`config.mk`:
```
export PLATFORM = asap7
export DESIGN_NAME = ser_data_receiver
export DESIGN_NICKNAME = d
export VERILOG_FILES = /design/src/rtl/ser_data_receiver.sv
export SDC_FILE = /design/constraint.sdc
export NUM_CORES = 1
export LEC_CHECK = 0
export BUFFER_PORTS_ARGS = -buffer_cell BUFx2_ASAP7_75t_R
export CAP_MARGIN = 20
export CORE_MARGIN = 0.5
export CORE_UTILIZATION = 25
export CORNER = BC
export DETAILED_ROUTE_END_ITERATION = 10
export PLACE_DENSITY = 0.52
export REMOVE_ABC_BUFFERS = 1
export SYNTH_ARGS = -nofsm -noshare
export SYNTH_HDL_FRONTEND = slang
export SYNTH_SLANG_ARGS = --single-unit
```
`constraint.sdc`:
```
# times in ps, capacitances in fF
create_clock -name clk -period 640 [get_ports clk]
set_input_delay 64 -clock clk [delete_from_list [all_inputs] [get_ports clk]]
set_output_delay 64 -clock clk [all_outputs]
set_load 10 [all_outputs]
```
`src/rtl/ser_data_receiver.sv`:
```
// 8N1 serial receiver: double-flop synchronizer, mid-bit sampling FSM, and
// registered byte/strobe outputs. Bit period is given in clock cycles.
module ser_data_receiver #(
    parameter int CLKS_PER_BIT = 5208
) (
    input  logic       clk,
    input  logic       rst,
    input  logic       rx,
    output logic [7:0] data,
    output logic       rx_done,
    output logic       frame_err,
    output logic       busy
);

    localparam int CW = $clog2(CLKS_PER_BIT);
    localparam logic [CW-1:0] HALF_M1 = CW'(CLKS_PER_BIT / 2 - 1);
    localparam logic [CW-1:0] BIT_M1  = CW'(CLKS_PER_BIT - 1);

    typedef enum logic [2:0] {
        ST_IDLE  = 3'd0,
        ST_START = 3'd1,
        ST_DATA  = 3'd2,
        ST_STOP  = 3'd3,
        ST_BREAK = 3'd4
    } state_t;

    logic          sync1_q;
    logic          rx_s_q;
    state_t        state_q, state_d;
    logic [CW-1:0] cnt_q, cnt_d;
    logic [2:0]    idx_q, idx_d;
    logic [7:0]    sh_q, sh_d;
    logic [7:0]    data_q, data_d;
    logic          rx_done_q, rx_done_d;
    logic          frame_err_q, frame_err_d;
    logic          busy_q, busy_d;

    // Two-flop synchronizer; both stages reset to the idle line level
    always_ff @(posedge clk) begin
        if (rst) begin
            sync1_q <= 1'b1;
            rx_s_q  <= 1'b1;
        end else begin
            sync1_q <= rx;
            rx_s_q  <= sync1_q;
        end
    end

    // Next-state, datapath and output strobe computation
    always_comb begin
        state_d     = state_q;
        cnt_d       = cnt_q;
        idx_d       = idx_q;
        sh_d        = sh_q;
        data_d      = data_q;
        rx_done_d   = 1'b0;
        frame_err_d = 1'b0;
        case (state_q)
            ST_IDLE: begin
                cnt_d = '0;
                if (!rx_s_q) begin
                    state_d = ST_START;
                end else begin
                    state_d = ST_IDLE;
                end
            end
            ST_START: begin
                if (cnt_q == HALF_M1) begin
                    cnt_d = '0;
                    idx_d = 3'd0;
                    // A line that is high again at mid start bit was only a glitch
                    if (!rx_s_q) begin
                        state_d = ST_DATA;
                    end else begin
                        state_d = ST_IDLE;
                    end
                end else begin
                    cnt_d = cnt_q + CW'(1);
                end
            end
            ST_DATA: begin
                if (cnt_q == BIT_M1) begin
                    cnt_d       = '0;
                    sh_d[idx_q] = rx_s_q;
                    if (idx_q == 3'd7) begin
                        state_d = ST_STOP;
                    end else begin
                        idx_d = idx_q + 3'd1;
                    end
                end else begin
                    cnt_d = cnt_q + CW'(1);
                end
            end
            ST_STOP: begin
                if (cnt_q == BIT_M1) begin
                    cnt_d = '0;
                    if (rx_s_q) begin
                        data_d    = sh_q;
                        rx_done_d = 1'b1;
                        state_d   = ST_IDLE;
                    end else begin
                        frame_err_d = 1'b1;
                        state_d     = ST_BREAK;
                    end
                end else begin
                    cnt_d = cnt_q + CW'(1);
                end
            end
            ST_BREAK: begin
                // Hold here until the line returns high so a break is not
                // decoded as a stream of zero bytes
                cnt_d = '0;
                if (rx_s_q) begin
                    state_d = ST_IDLE;
                end else begin
                    state_d = ST_BREAK;
                end
            end
            default: begin
                state_d = ST_IDLE;
                cnt_d   = '0;
                idx_d   = 3'd0;
            end
        endcase
        busy_d = (state_d != ST_IDLE);
    end

    // Control and datapath registers
    always_ff @(posedge clk) begin
        if (rst) begin
            state_q     <= ST_IDLE;
            cnt_q       <= '0;
            idx_q       <= 3'd0;
            sh_q        <= 8'h00;
            data_q      <= 8'h00;
            rx_done_q   <= 1'b0;
            frame_err_q <= 1'b0;
            busy_q      <= 1'b0;
        end else begin
            state_q     <= state_d;
            cnt_q       <= cnt_d;
            idx_q       <= idx_d;
            sh_q        <= sh_d;
            data_q      <= data_d;
            rx_done_q   <= rx_done_d;
            frame_err_q <= frame_err_d;
            busy_q      <= busy_d;
        end
    end

    assign data      = data_q;
    assign rx_done   = rx_done_q;
    assign frame_err = frame_err_q;
    assign busy      = busy_q;

endmodule

```
After elaboration in Yosys (flattened, before gate mapping):

Index checks and enable logic that the tools add are counted.

* div/mod/pow operators: 0
* equality and inequality tests: 10
* shift-type cells: 0
* add/subtract/negate cells: 2
* muxes and demuxes: 20
* reductions and logical operators: 9
* bitwise gates (word level): 3
* order comparisons: 2
* multipliers: 0

Operators by type and width (count)
* 2-to-1 mux 13 bit: 2
* case mux 13 bit (2 select lines): 1
* 2-to-1 mux 3 bit: 8
* case mux 3 bit (5 select lines): 1
* adder 13 x 1 -> 13 bit (second input constant): 1
* equality test 13 x 12 -> 1 bit (second input constant): 1
* equality test 13 bit (second input constant): 1
* case mux 3 bit (3 select lines): 1
* bitwise mux 8 bit: 1
* equality test 3 x 2 -> 1 bit (second input constant): 2
* equality test 3 bit (second input constant): 2
* inequality test 2 bit (second input constant): 3
* OR reduction 3 bit: 2
* less-than comparator 3 x 4 -> 1 bit (second input constant): 1
* 2-to-1 mux 1 bit: 4
* AND reduction 4 bit: 1
* adder 3 x 1 -> 3 bit (second input constant): 1
* demux 1 bit (select 3 bit): 1
* equality test 3 x 1 -> 1 bit (second input constant): 1
* greater-or-equal comparator 3 x 1 -> 1 bit (second input constant): 1
* logical NOT 3 bit: 1
* inverter 1 bit: 3
* AND reduction 3 bit: 1
* nonzero test 3 bit: 1
* other kinds (4): 4

* bits in latches: 0
* ROM bits: 0
* word-level logic and storage cells: 56
* flip-flop bits (word level): 40
* RAM bits: 0
* output and inout port bits: 11
* memories kept: 0

Logic depth before layout (Yosys ltp):

Gate-level depths: netlist of run 1.

* word-level depth: 5
* depth in mapped cells: 8
* gate-level depth less buffers: 6

Worst setup path after synthesis of run 1:

No wires, ideal clock.

* kind: flip-flop to flip-flop
* start: register cnt_q[0]
* end: register data_q[7] (netlist: data[7])
* arrival: 230.3 ps
* slack: 399.6 ps
* path buffers: 2
* cell stages (with the launch flop): 9
* path through: DFFHQNx1 > OR3x1 > OR5x1 > NOR2x2 > AND4x1 > BUFx6f > BUFx12f > NAND2x1 > OA211x2

* longest elaborated chain between the ends: 2

Ends and longest elaborated chain
* start: declaration: line 30 `logic [CW-1:0] cnt_q, cnt_d;`
* start signal: assignment: line 141 `cnt_q <= cnt_d;`
* equality test 13 bit: line 95 `if (cnt_q == BIT_M1) begin`
* AND reduction 3 bit (no source line)
* end signal: assignment: line 144 `data_q <= data_d;`
* end: declaration: line 33 `logic [7:0] data_q, data_d;`

No other way between the ends.
A chain may end at the register's enable or synchronous reset.

Worst setup path in the final report of run 1:

* start: register cnt_q[0]
* end: register data_q[1] (netlist: data[1])

Same word-level chain as after synthesis.

==> flow_metrics.env, run 1 <==
export IMPL_status="complete, no violations"
export IMPL_hold_violations=0
export IMPL_dpl_hpwl_um=276
export IMPL_antenna_cells=0
export IMPL_synth_warnings=1
export IMPL_ys_async_sr_fraction_pct=0
export IMPL_finalSetupViolations=0
export IMPL_die_height_um=11.3
export IMPL_clock_root_buffer="BUFx2"
export IMPL_timing_final_crit_share_pct=41.1
export IMPL_m2_usage_pct=9.27
export IMPL_syn_cell_area_um2=26.6
export IMPL_hold_worst_slack_ps=28.1
export IMPL_synthFlopType="DFFHQNx1"
export IMPL_wl_per_cell_um=1.34
export IMPL_dr_total_vias=1700
export IMPL_first_global_vias=1528
export IMPL_rsz0062_at_grt="false"
export IMPL_pwr_share_comb_pct=2.6
export IMPL_slew_violations=0
export IMPL_cts_resized=0
export IMPL_max_freq_mhz=3800
export IMPL_die_area_um2=128
export IMPL_gp_congestion=0.513
export IMPL_gr_max_usage_layer="M2"
export IMPL_start_kind="flop"
export IMPL_area_growth_pct=12.3
export IMPL_htree_levels=2
export IMPL_grt_max_degree=24
export IMPL_drv_cap=0
export IMPL_yosysMostFrequentCell="DFFHQNx1"
export IMPL_ios=14
export IMPL_wl_um=389
export IMPL_yosysSeqAreaShare_pct=43.8
export IMPL_synth_area_leaders="DFFHQNx1 44%, NAND2x1 7.9%, AND3x1 6.6%"
export IMPL_yosysTopAreaCell="DFFHQNx1"
export IMPL_period_minus_slack_ps=263
export IMPL_max_slew_worst_pin_slew_ps=103
export IMPL_p_sw_w=0.0000352
export IMPL_core_um2=105
export IMPL_power_internal_w=0.000138
export IMPL_tritoncts="done"
export IMPL_crit_path_end_kind="flop"
export IMPL_overflow=0
export IMPL_finalSetupTns_ps=0
export IMPL_cts_max_path_buffers=2
export IMPL_switching_share_pct=20.4
export IMPL_drtPass1Iterations=3
export IMPL_synth_avg_cell_area_um2=0.130
export IMPL_post_route_util_pct=28.4
export IMPL_required_ps=672
export IMPL_drive_above_1_share_pct=27.9
export IMPL_grt_use_m3_pct=7.45
export IMPL_grt_pass1_wl_um=647
export IMPL_post_cts_setup_buffers=0
export IMPL_io_buffers=13
export IMPL_skew_ps=3.77
export IMPL_path_max_fanout=17
export IMPL_fin_nets=218
export IMPL_drt_drc_violations_left=0
export IMPL_yosysUniqueCellTypes=28
export IMPL_initial_utilization_pct=25.3
export IMPL_ctsHoldBuffers=0
export IMPL_hp_class="reg -> reg"
export IMPL_cts_sinks=40
export IMPL_die_x_um=11.3
export IMPL_power_share_sequential_pct=54.9
export IMPL_cts_buffers=5
export IMPL_m4_usage_pct=1.48
export IMPL_syn_inst=204
export IMPL_ir_worst_vdd_mv=1.53
export IMPL_crit_type="reg -> reg"
export IMPL_grtUsageTotal_pct=3.92
export IMPL_synth_common_cells="40 x DFFHQNx1, 25 x INVx1, 24 x NAND2x1"
export IMPL_insertion_delay_ps=40
export IMPL_p_leak_nw=18.3
export IMPL_detail_route_iter0_violations=56
export IMPL_clkPwrFrac_pct=42.5
export IMPL_clkTransAtPathRegs_ps=29
export IMPL_power_density_nw_per_um2=5780
export IMPL_yosysTopAreaCellShare_pct=43.8
export IMPL_slew_headroom_pct=67.9
export IMPL_arrival_ps=295
export IMPL_synth_seq_cells=40
export IMPL_vias_per_cell=5.84
export IMPL_ant_nets=0
export IMPL_rows=38
-- power groups by stage --
stage | combinational [W] | sequential, W | clock [W]
final | 0.00000457 | 0.0000948 | 0.0000734
after global routing | 0.00000481 | 0.0000949 | 0.0000774
after CTS | 0.00000460 | 0.0000948 | 0.0000746
after detailed placement | 0.00000461 | 0.0000986 | 0
after global placement | 0.00000461 | 0.0000986 | 0
after floorplan | 0.00000361 | 0.0000985 | 0
-- routing by layer --
layer	vias up	routed length (um)
M1	716	-
M2	911	172
M5	0	6
M7	-	0
M4	12	23
M3	61	186
M6	0	0
-- sequential cells by signal, summed over array words and instances, names as in the netlist, 3 cells and up --
| name | count |
|---|---|
| cnt_q | 13 |
| data | 8 |
| idx_q | 3 |
| sh_q | 8 |
| state_q | 3 |
-- cell usage in the layout, fill, tap and decap left out, types with 6 or more instances in the layout --
| master | n |
|---|---|
| OR3x1 | 16 |
| AND3x1 | 20 |
| DFFHQNx1 | 40 |
| OAI21x1 | 9 |
| OR2x2 | 10 |
| BUFx2 | 18 |
| INVx1 | 25 |
| AND4x1 | 6 |
| NAND2x1 | 24 |
| AND2x2 | 6 |
| OA211x2 | 15 |
-- through the flow --
stage	setup WS [ps]	instances	total power [W]	area, um2
final	377	291	0.000173	29.9
after global routing	370	291	0.000177	29.9
after CTS	376	291	0.000174	29.9
after detailed placement	373	284	0.000103	28.8
after global placement	377	284	0.000103	28.8
after floorplan	389	195	0.000102	25.7
-- path summary, 6_finish.rpt --
| path | start | end | slack, ps | cells past startpoint |
|---|---|---|---|---|
| worst min register to register | sync1_q$_SDFF_PP1_ | rx_s_q$_SDFF_PP1_ | 28 | 1 |
| worst min-delay path | sync1_q$_SDFF_PP1_ | rx_s_q$_SDFF_PP1_ | 28 | 1 |
| worst max-delay path | cnt_q[0]$_SDFF_PP0_ | data[1]$_SDFFE_PP0P_ | 377 | 5 |
| worst max register to register | cnt_q[0]$_SDFF_PP0_ | data[1]$_SDFFE_PP0P_ | 377 | 5 |
-- critical path, cell delays in order (launching register included) --
cell,delay (ps)
DFFHQNx1,55
OR3x1,34
OR5x1,44
NOR2x2,20
AND4x1,65
OA211x2,33
-- layout make-up --
class,count,area [um2]
timing repair buffer,13,0.948
multi-input combinational,130,12.9
clock buffer,7,1.04
sequential,40,11.7
tap,76,2.22
inverter,25,1.09
fill,479,75.4
-- cells by family (layout without fill, tap and decap cells) --
group	after synthesis	count (layout)	synth area share, %
buffers and inverters	34	45	7.62
AO/OA/AOI/OAI	31	31	13.9
AND/OR/NAND/NOR	96	96	32.9
flip-flops	40	40	43.8
XOR/XNOR	3	3	1.81
Power figures use the tool's default switching activity.
==> inputs of run 2 (changes only) <==
Settings changed: PLACE_DENSITY 0.52 to 0.53.
Clock period 640 ps to 219 ps, I/O delays scaled along.
==> flow_metrics.env, run 2 (synthesis results as in run 1) <==
export IMPL_status="complete, no violations"
export IMPL_ant_nets=0
export IMPL_wl_m2_um=175
export IMPL_die_area_um2=128
export IMPL_largest_register="cnt_q"
export IMPL_wl_per_cell_um=1.29
export IMPL_arrival_ps=247
export IMPL_die_height_um=11.3
export IMPL_rr_startpoint="cnt_q[2]$_SDFF_PP0_"
export IMPL_max_freq_mhz=4650
export IMPL_largest_reg_flops=13
export IMPL_final_common_cell="DFFHQNx1"
export IMPL_overflow=0
export IMPL_worst_r2r_setup_slack_ps=4
export IMPL_first_global_vias=1685
export IMPL_grt_max_degree=23
export IMPL_gp_congestion=0.528
export IMPL_antenna_cells=0
export IMPL_path_max_fanout=7
export IMPL_drt_drc_violations_left=0
export IMPL_tritoncts="done"
export IMPL_crit_type="reg -> reg"
export IMPL_rows=38
export IMPL_vias_per_cell=5.67
export IMPL_post_route_util_pct=30.5
export IMPL_die_x_um=11.3
export IMPL_wl_um=406
export IMPL_io_buffers=13
export IMPL_initial_utilization_pct=25.3
export IMPL_max_slew_worst_pin_slew_ps=42.9
export IMPL_timing_final_crit_share_pct=98.3
export IMPL_fin_nets=242
export IMPL_clkTransAtPathRegs_ps=28
export IMPL_rsz0062_at_grt="true"
export IMPL_hp_class="in -> reg"
export IMPL_drtPass1Iterations=2
export IMPL_core_um2=105
export IMPL_insertion_delay_ps=40
export IMPL_p_leak_nw=21.8
export IMPL_htree_levels=2
export IMPL_skew_ps=3.48
export IMPL_grtUsageTotal_pct=4.28
export IMPL_slew_headroom_pct=86.6
export IMPL_r2r_end="sh_q[3]$_SDFFE_PP0P_"
export IMPL_cts_sinks=40
export IMPL_area_growth_pct=20.6
export IMPL_start_kind="flop"
export IMPL_dr_total_vias=1786
export IMPL_crit_path_end_kind="flop"
export IMPL_drv_cap=0
export IMPL_m3WireLength_um=206
export IMPL_most_common_layout_cells="40 x DFFHQNx1, 25 x INVx1, 24 x NAND2x1"
export IMPL_grt_pass1_wl_um=705
export IMPL_period_minus_slack_ps=215
export IMPL_min_path_cells=3
export IMPL_reg2regPathDepth=6
export IMPL_layout_cells_non_filler=315
export IMPL_cts_max_path_buffers=2
export IMPL_dpl_hpwl_um=303
export IMPL_finalSetupViolations=0
export IMPL_clock_root_buffer="BUFx2"
export IMPL_min_to="sync1_q$_SDFF_PP1_"
export IMPL_slew_violations=0
export IMPL_ios=14
export IMPL_cts_buffers=5
export IMPL_drive_above_1_share_pct=35.1
export IMPL_hold_violations=0
export IMPL_hold_path_startpoint="rx"
export IMPL_topRoutingLayerUsed="M5"
export IMPL_dr_wl_m4_um=19
export IMPL_detail_route_iter0_violations=43
export IMPL_power_density_nw_per_um2=15800
export IMPL_ir_worst_vdd_mv=4.16
export IMPL_placed_cells=303
export IMPL_required_ps=251
## run 2: power by group
group	switching (W)	leakage (nW)	total (W)	internal [W]
logic	0.0000100	14.3	0.0000171	0.00000705
registers	0.00000109	6.54	0.000276	0.000275
clock network	0.0000923	0.902	0.000215	0.000122
total	0.000103	21.8	0.000508	0.000404
## run 2: timing repair
item / 4_1_cts / 5_1_grt
endpoints found under the setup margin: 2 / 6
endpoints found under the hold margin: 2 / 0
pin swaps: 0 / 4
gates cloned: 0 / 0
setup buffers: 1 / 1
hold buffers: 3 / 0
resized for setup: 0 / 1
## run 2: worst max-delay path, stage by stage, from the launching register on
cell	delay (ps)
DFFHQNx1	47
OR3x1	25
OR5x1	43
OR3x2	36
OR3x1	27
NAND2x1	8
OA211x2	20
## run 2: stage by stage
stage	setup TNS, ps	power, W	hold WS (ps)	worst slack, ps	area [um2]
2_1_floorplan	-362	0.000298	16.6	-32.1	25.7
3_3_place_gp	-3.57	0.000304	30.9	-3.29	30.6
3_5_place_dp	-10.8	0.000303	30.9	-3.93	30.6
4_1_cts	0	0.000513	3.47	1.78	31.9
5_1_grt	-1.86	0.000521	2.51	-1.67	32.1
6_report	0	0.000508	4.28	3.73	32.1
## run 2: area by class of cell
type                    count  area (um2)
multi-input cells         130        13.0
well taps                  76        2.22
clock buffers               7        1.04
repair buffers             37        3.06
inverters                  25        1.09
fillers                   491        73.2
flip-flops and latches     40        11.7
## run 2: routing by layer
| layer | vias up | GRT usage [%] |
|---|---|---|
| M1 | 764 | - |
| M2 | 961 | 9.64 |
| M3 | 48 | 8.73 |
| M4 | 13 | 1.45 |
| M5 | 0 | 1.03 |
| M6 | 0 | 0 |
| M7 | - | 0 |
## run 2: worst max path at each step
stage                           endpoint  slack, ps  cells after the start                start
detailed placement  cnt_q[12]$_SDFF_PP0_         -4                      6  cnt_q[2]$_SDFF_PP0_
global route        sh_q[3]$_SDFFE_PP0P_         -2                      6  cnt_q[2]$_SDFF_PP0_
finish              sh_q[3]$_SDFFE_PP0P_          4                      6  cnt_q[2]$_SDFF_PP0_
global placement    cnt_q[12]$_SDFF_PP0_         -3                      6  cnt_q[2]$_SDFF_PP0_
CTS                 cnt_q[11]$_SDFF_PP0_          2                      7  cnt_q[2]$_SDFF_PP0_
floorplan           data[0]$_SDFFE_PP0P_        -32                      6  cnt_q[0]$_SDFF_PP0_
==> inputs of run 3 (changes only) <==
==> constraint.sdc (replaced) <==
# times in ps, capacitances in fF
create_clock -name clk -period 219 [get_ports clk]
set_input_delay 43.8 -clock clk [delete_from_list [all_inputs] [get_ports clk]]
set_output_delay 43.8 -clock clk [all_outputs]
set_load 10 [all_outputs]
==> flow_metrics.env, run 3 (synthesis results as in run 1) <==
export IMPL_status="complete, no violations"
export IMPL_grt_max_degree=23
export IMPL_ctsHoldBuffers=0
export IMPL_crit_path_end_kind="flop"
export IMPL_p_leak_nw=21.6
export IMPL_die_area_um2=128
export IMPL_htree_levels=2
export IMPL_hold_violations=0
export IMPL_cts_max_path_buffers=2
export IMPL_cts_sinks=40
export IMPL_dr_wl_m4_um=19
export IMPL_die_x_um=11.3
export IMPL_start_kind="flop"
export IMPL_finalSetupViolations=0
export IMPL_final_common_cell="DFFHQNx1"
export IMPL_wl_per_cell_um=1.30
export IMPL_cts_buffers=5
export IMPL_drv_cap=0
export IMPL_tritoncts="done"
export IMPL_most_common_layout_cells="40 x DFFHQNx1, 25 x INVx1, 24 x NAND2x1"
export IMPL_arrival_ps=248
export IMPL_rr_startpoint="cnt_q[2]$_SDFF_PP0_"
export IMPL_largest_register="cnt_q"
export IMPL_area_growth_pct=19.7
export IMPL_max_slew_worst_pin_slew_ps=42.9
export IMPL_clkTransAtPathRegs_ps=26
export IMPL_wl_m2_um=175
export IMPL_insertion_delay_ps=40
export IMPL_design_power_total_w=0.000507
export IMPL_slew_headroom_pct=86.6
export IMPL_antenna_cells=0
export IMPL_r2r_end="sh_q[3]$_SDFFE_PP0P_"
export IMPL_dr_total_vias=1774
export IMPL_drive_above_1_share_pct=34.3
export IMPL_grt_pass1_wl_um=703
export IMPL_detail_route_iter0_violations=51
export IMPL_largest_reg_flops=13
export IMPL_core_um2=105
export IMPL_rows=38
export IMPL_slew_violations=0
export IMPL_worst_r2r_setup_slack_ps=3
export IMPL_skew_ps=3.44
export IMPL_ir_worst_vdd_mv=4.16
export IMPL_vias_per_cell=5.69
export IMPL_m3WireLength_um=205
export IMPL_wl_um=406
export IMPL_crit_type="reg -> reg"
export IMPL_timing_final_crit_share_pct=98.7
export IMPL_max_freq_mhz=4630
export IMPL_period_minus_slack_ps=216
export IMPL_hold_path_startpoint="rst"
export IMPL_gp_congestion=0.528
export IMPL_reg2regPathDepth=6
export IMPL_min_path_cells=2
export IMPL_drt_drc_violations_left=0
export IMPL_power_density_nw_per_um2=15900
export IMPL_clock_root_buffer="BUFx2"
export IMPL_hp_class="in -> reg"
export IMPL_ant_nets=0
export IMPL_fin_nets=239
export IMPL_ios=14
export IMPL_die_height_um=11.3
export IMPL_path_max_fanout=7
export IMPL_rsz0062_at_grt="true"
export IMPL_io_buffers=13
export IMPL_required_ps=251
export IMPL_min_to="idx_q[0]$_SDFFE_PP0P_"
export IMPL_first_global_vias=1674
export IMPL_layout_cells_non_filler=312
export IMPL_hold_worst_slack_ps=9.50
export IMPL_drtPass1Iterations=2
export IMPL_dpl_hpwl_um=303
export IMPL_overflow=0
export IMPL_initial_utilization_pct=25.3
export IMPL_grtUsageTotal_pct=4.27
export IMPL_placed_cells=303
-- run 3: cell count changes in the layout (fill, tap and decap cells not counted) --
cell / previous run / this run
BUFx2: 21 / 18
-- run 3: layout make-up --
class | count | area, um2
fillers | 486 | 73.4
well taps | 76 | 2.22
repair buffers | 34 | 2.84
clock buffers | 7 | 1.04
inverters | 25 | 1.09
flip-flops and latches | 40 | 11.7
multi-input cells | 130 | 13.0
-- run 3: worst max path at each step --
stage                                      end  slack [ps]  cells after the start                 from
after floorplan           data[0]$_SDFFE_PP0P_         -32                      6  cnt_q[0]$_SDFF_PP0_
after global placement    cnt_q[12]$_SDFF_PP0_          -3                      6  cnt_q[2]$_SDFF_PP0_
after detailed placement  cnt_q[12]$_SDFF_PP0_          -4                      6  cnt_q[2]$_SDFF_PP0_
after CTS                 cnt_q[11]$_SDFF_PP0_           2                      7  cnt_q[2]$_SDFF_PP0_
after global routing      sh_q[3]$_SDFFE_PP0P_          -2                      6  cnt_q[2]$_SDFF_PP0_
final                     sh_q[3]$_SDFFE_PP0P_           3                      6  cnt_q[2]$_SDFF_PP0_
-- run 3: power by group --
group          leakage (nW)  internal [W]  switching, W
clock                 0.902      0.000122     0.0000922
sequential             6.54      0.000275    0.00000110
combinational          14.2    0.00000617    0.00000979
total                  21.6      0.000404      0.000103
-- run 3: layer usage --
layer  track usage, %  share of wire [%]  vias up
M1                  -                  -      758
M2               9.61                 43      957
M3               8.71                 50       46
M4               1.45                4.7       13
M5               1.03                1.5        0
M6                  0                  0        0
M7                  0                  0        -
-- run 3: what timing repair did --
| item | CTS | global route |
|---|---|---|
| pin swaps | 0 | 4 |
| setup buffers | 1 | 1 |
| setup endpoints to repair | 2 | 6 |
| resized for setup | 0 | 1 |
-- run 3: critical path, stage by stage, from the launching register on --
cell and delay, ps:
DFFHQNx1 47, OR3x1 25, OR5x1 44, OR3x2 37
OR3x1 27, NAND2x1 9, OA211x2 20
-- run 3: per-stage QoR --
| stage | cell area (um2) | worst slack, ps | TNS (ps) | utilization (%) |
|---|---|---|---|---|
| floorplan | 25.7 | -32.1 | -362 | - |
| global placement | 30.6 | -3.29 | -3.57 | 29.0 |
| detailed placement | 30.6 | -3.93 | -10.8 | 29.0 |
| CTS | 31.7 | 1.78 | 0 | 30.1 |
| global route | 31.9 | -1.67 | -1.86 | 30.3 |
| finish | 31.9 | 2.94 | 0 | 30.3 |
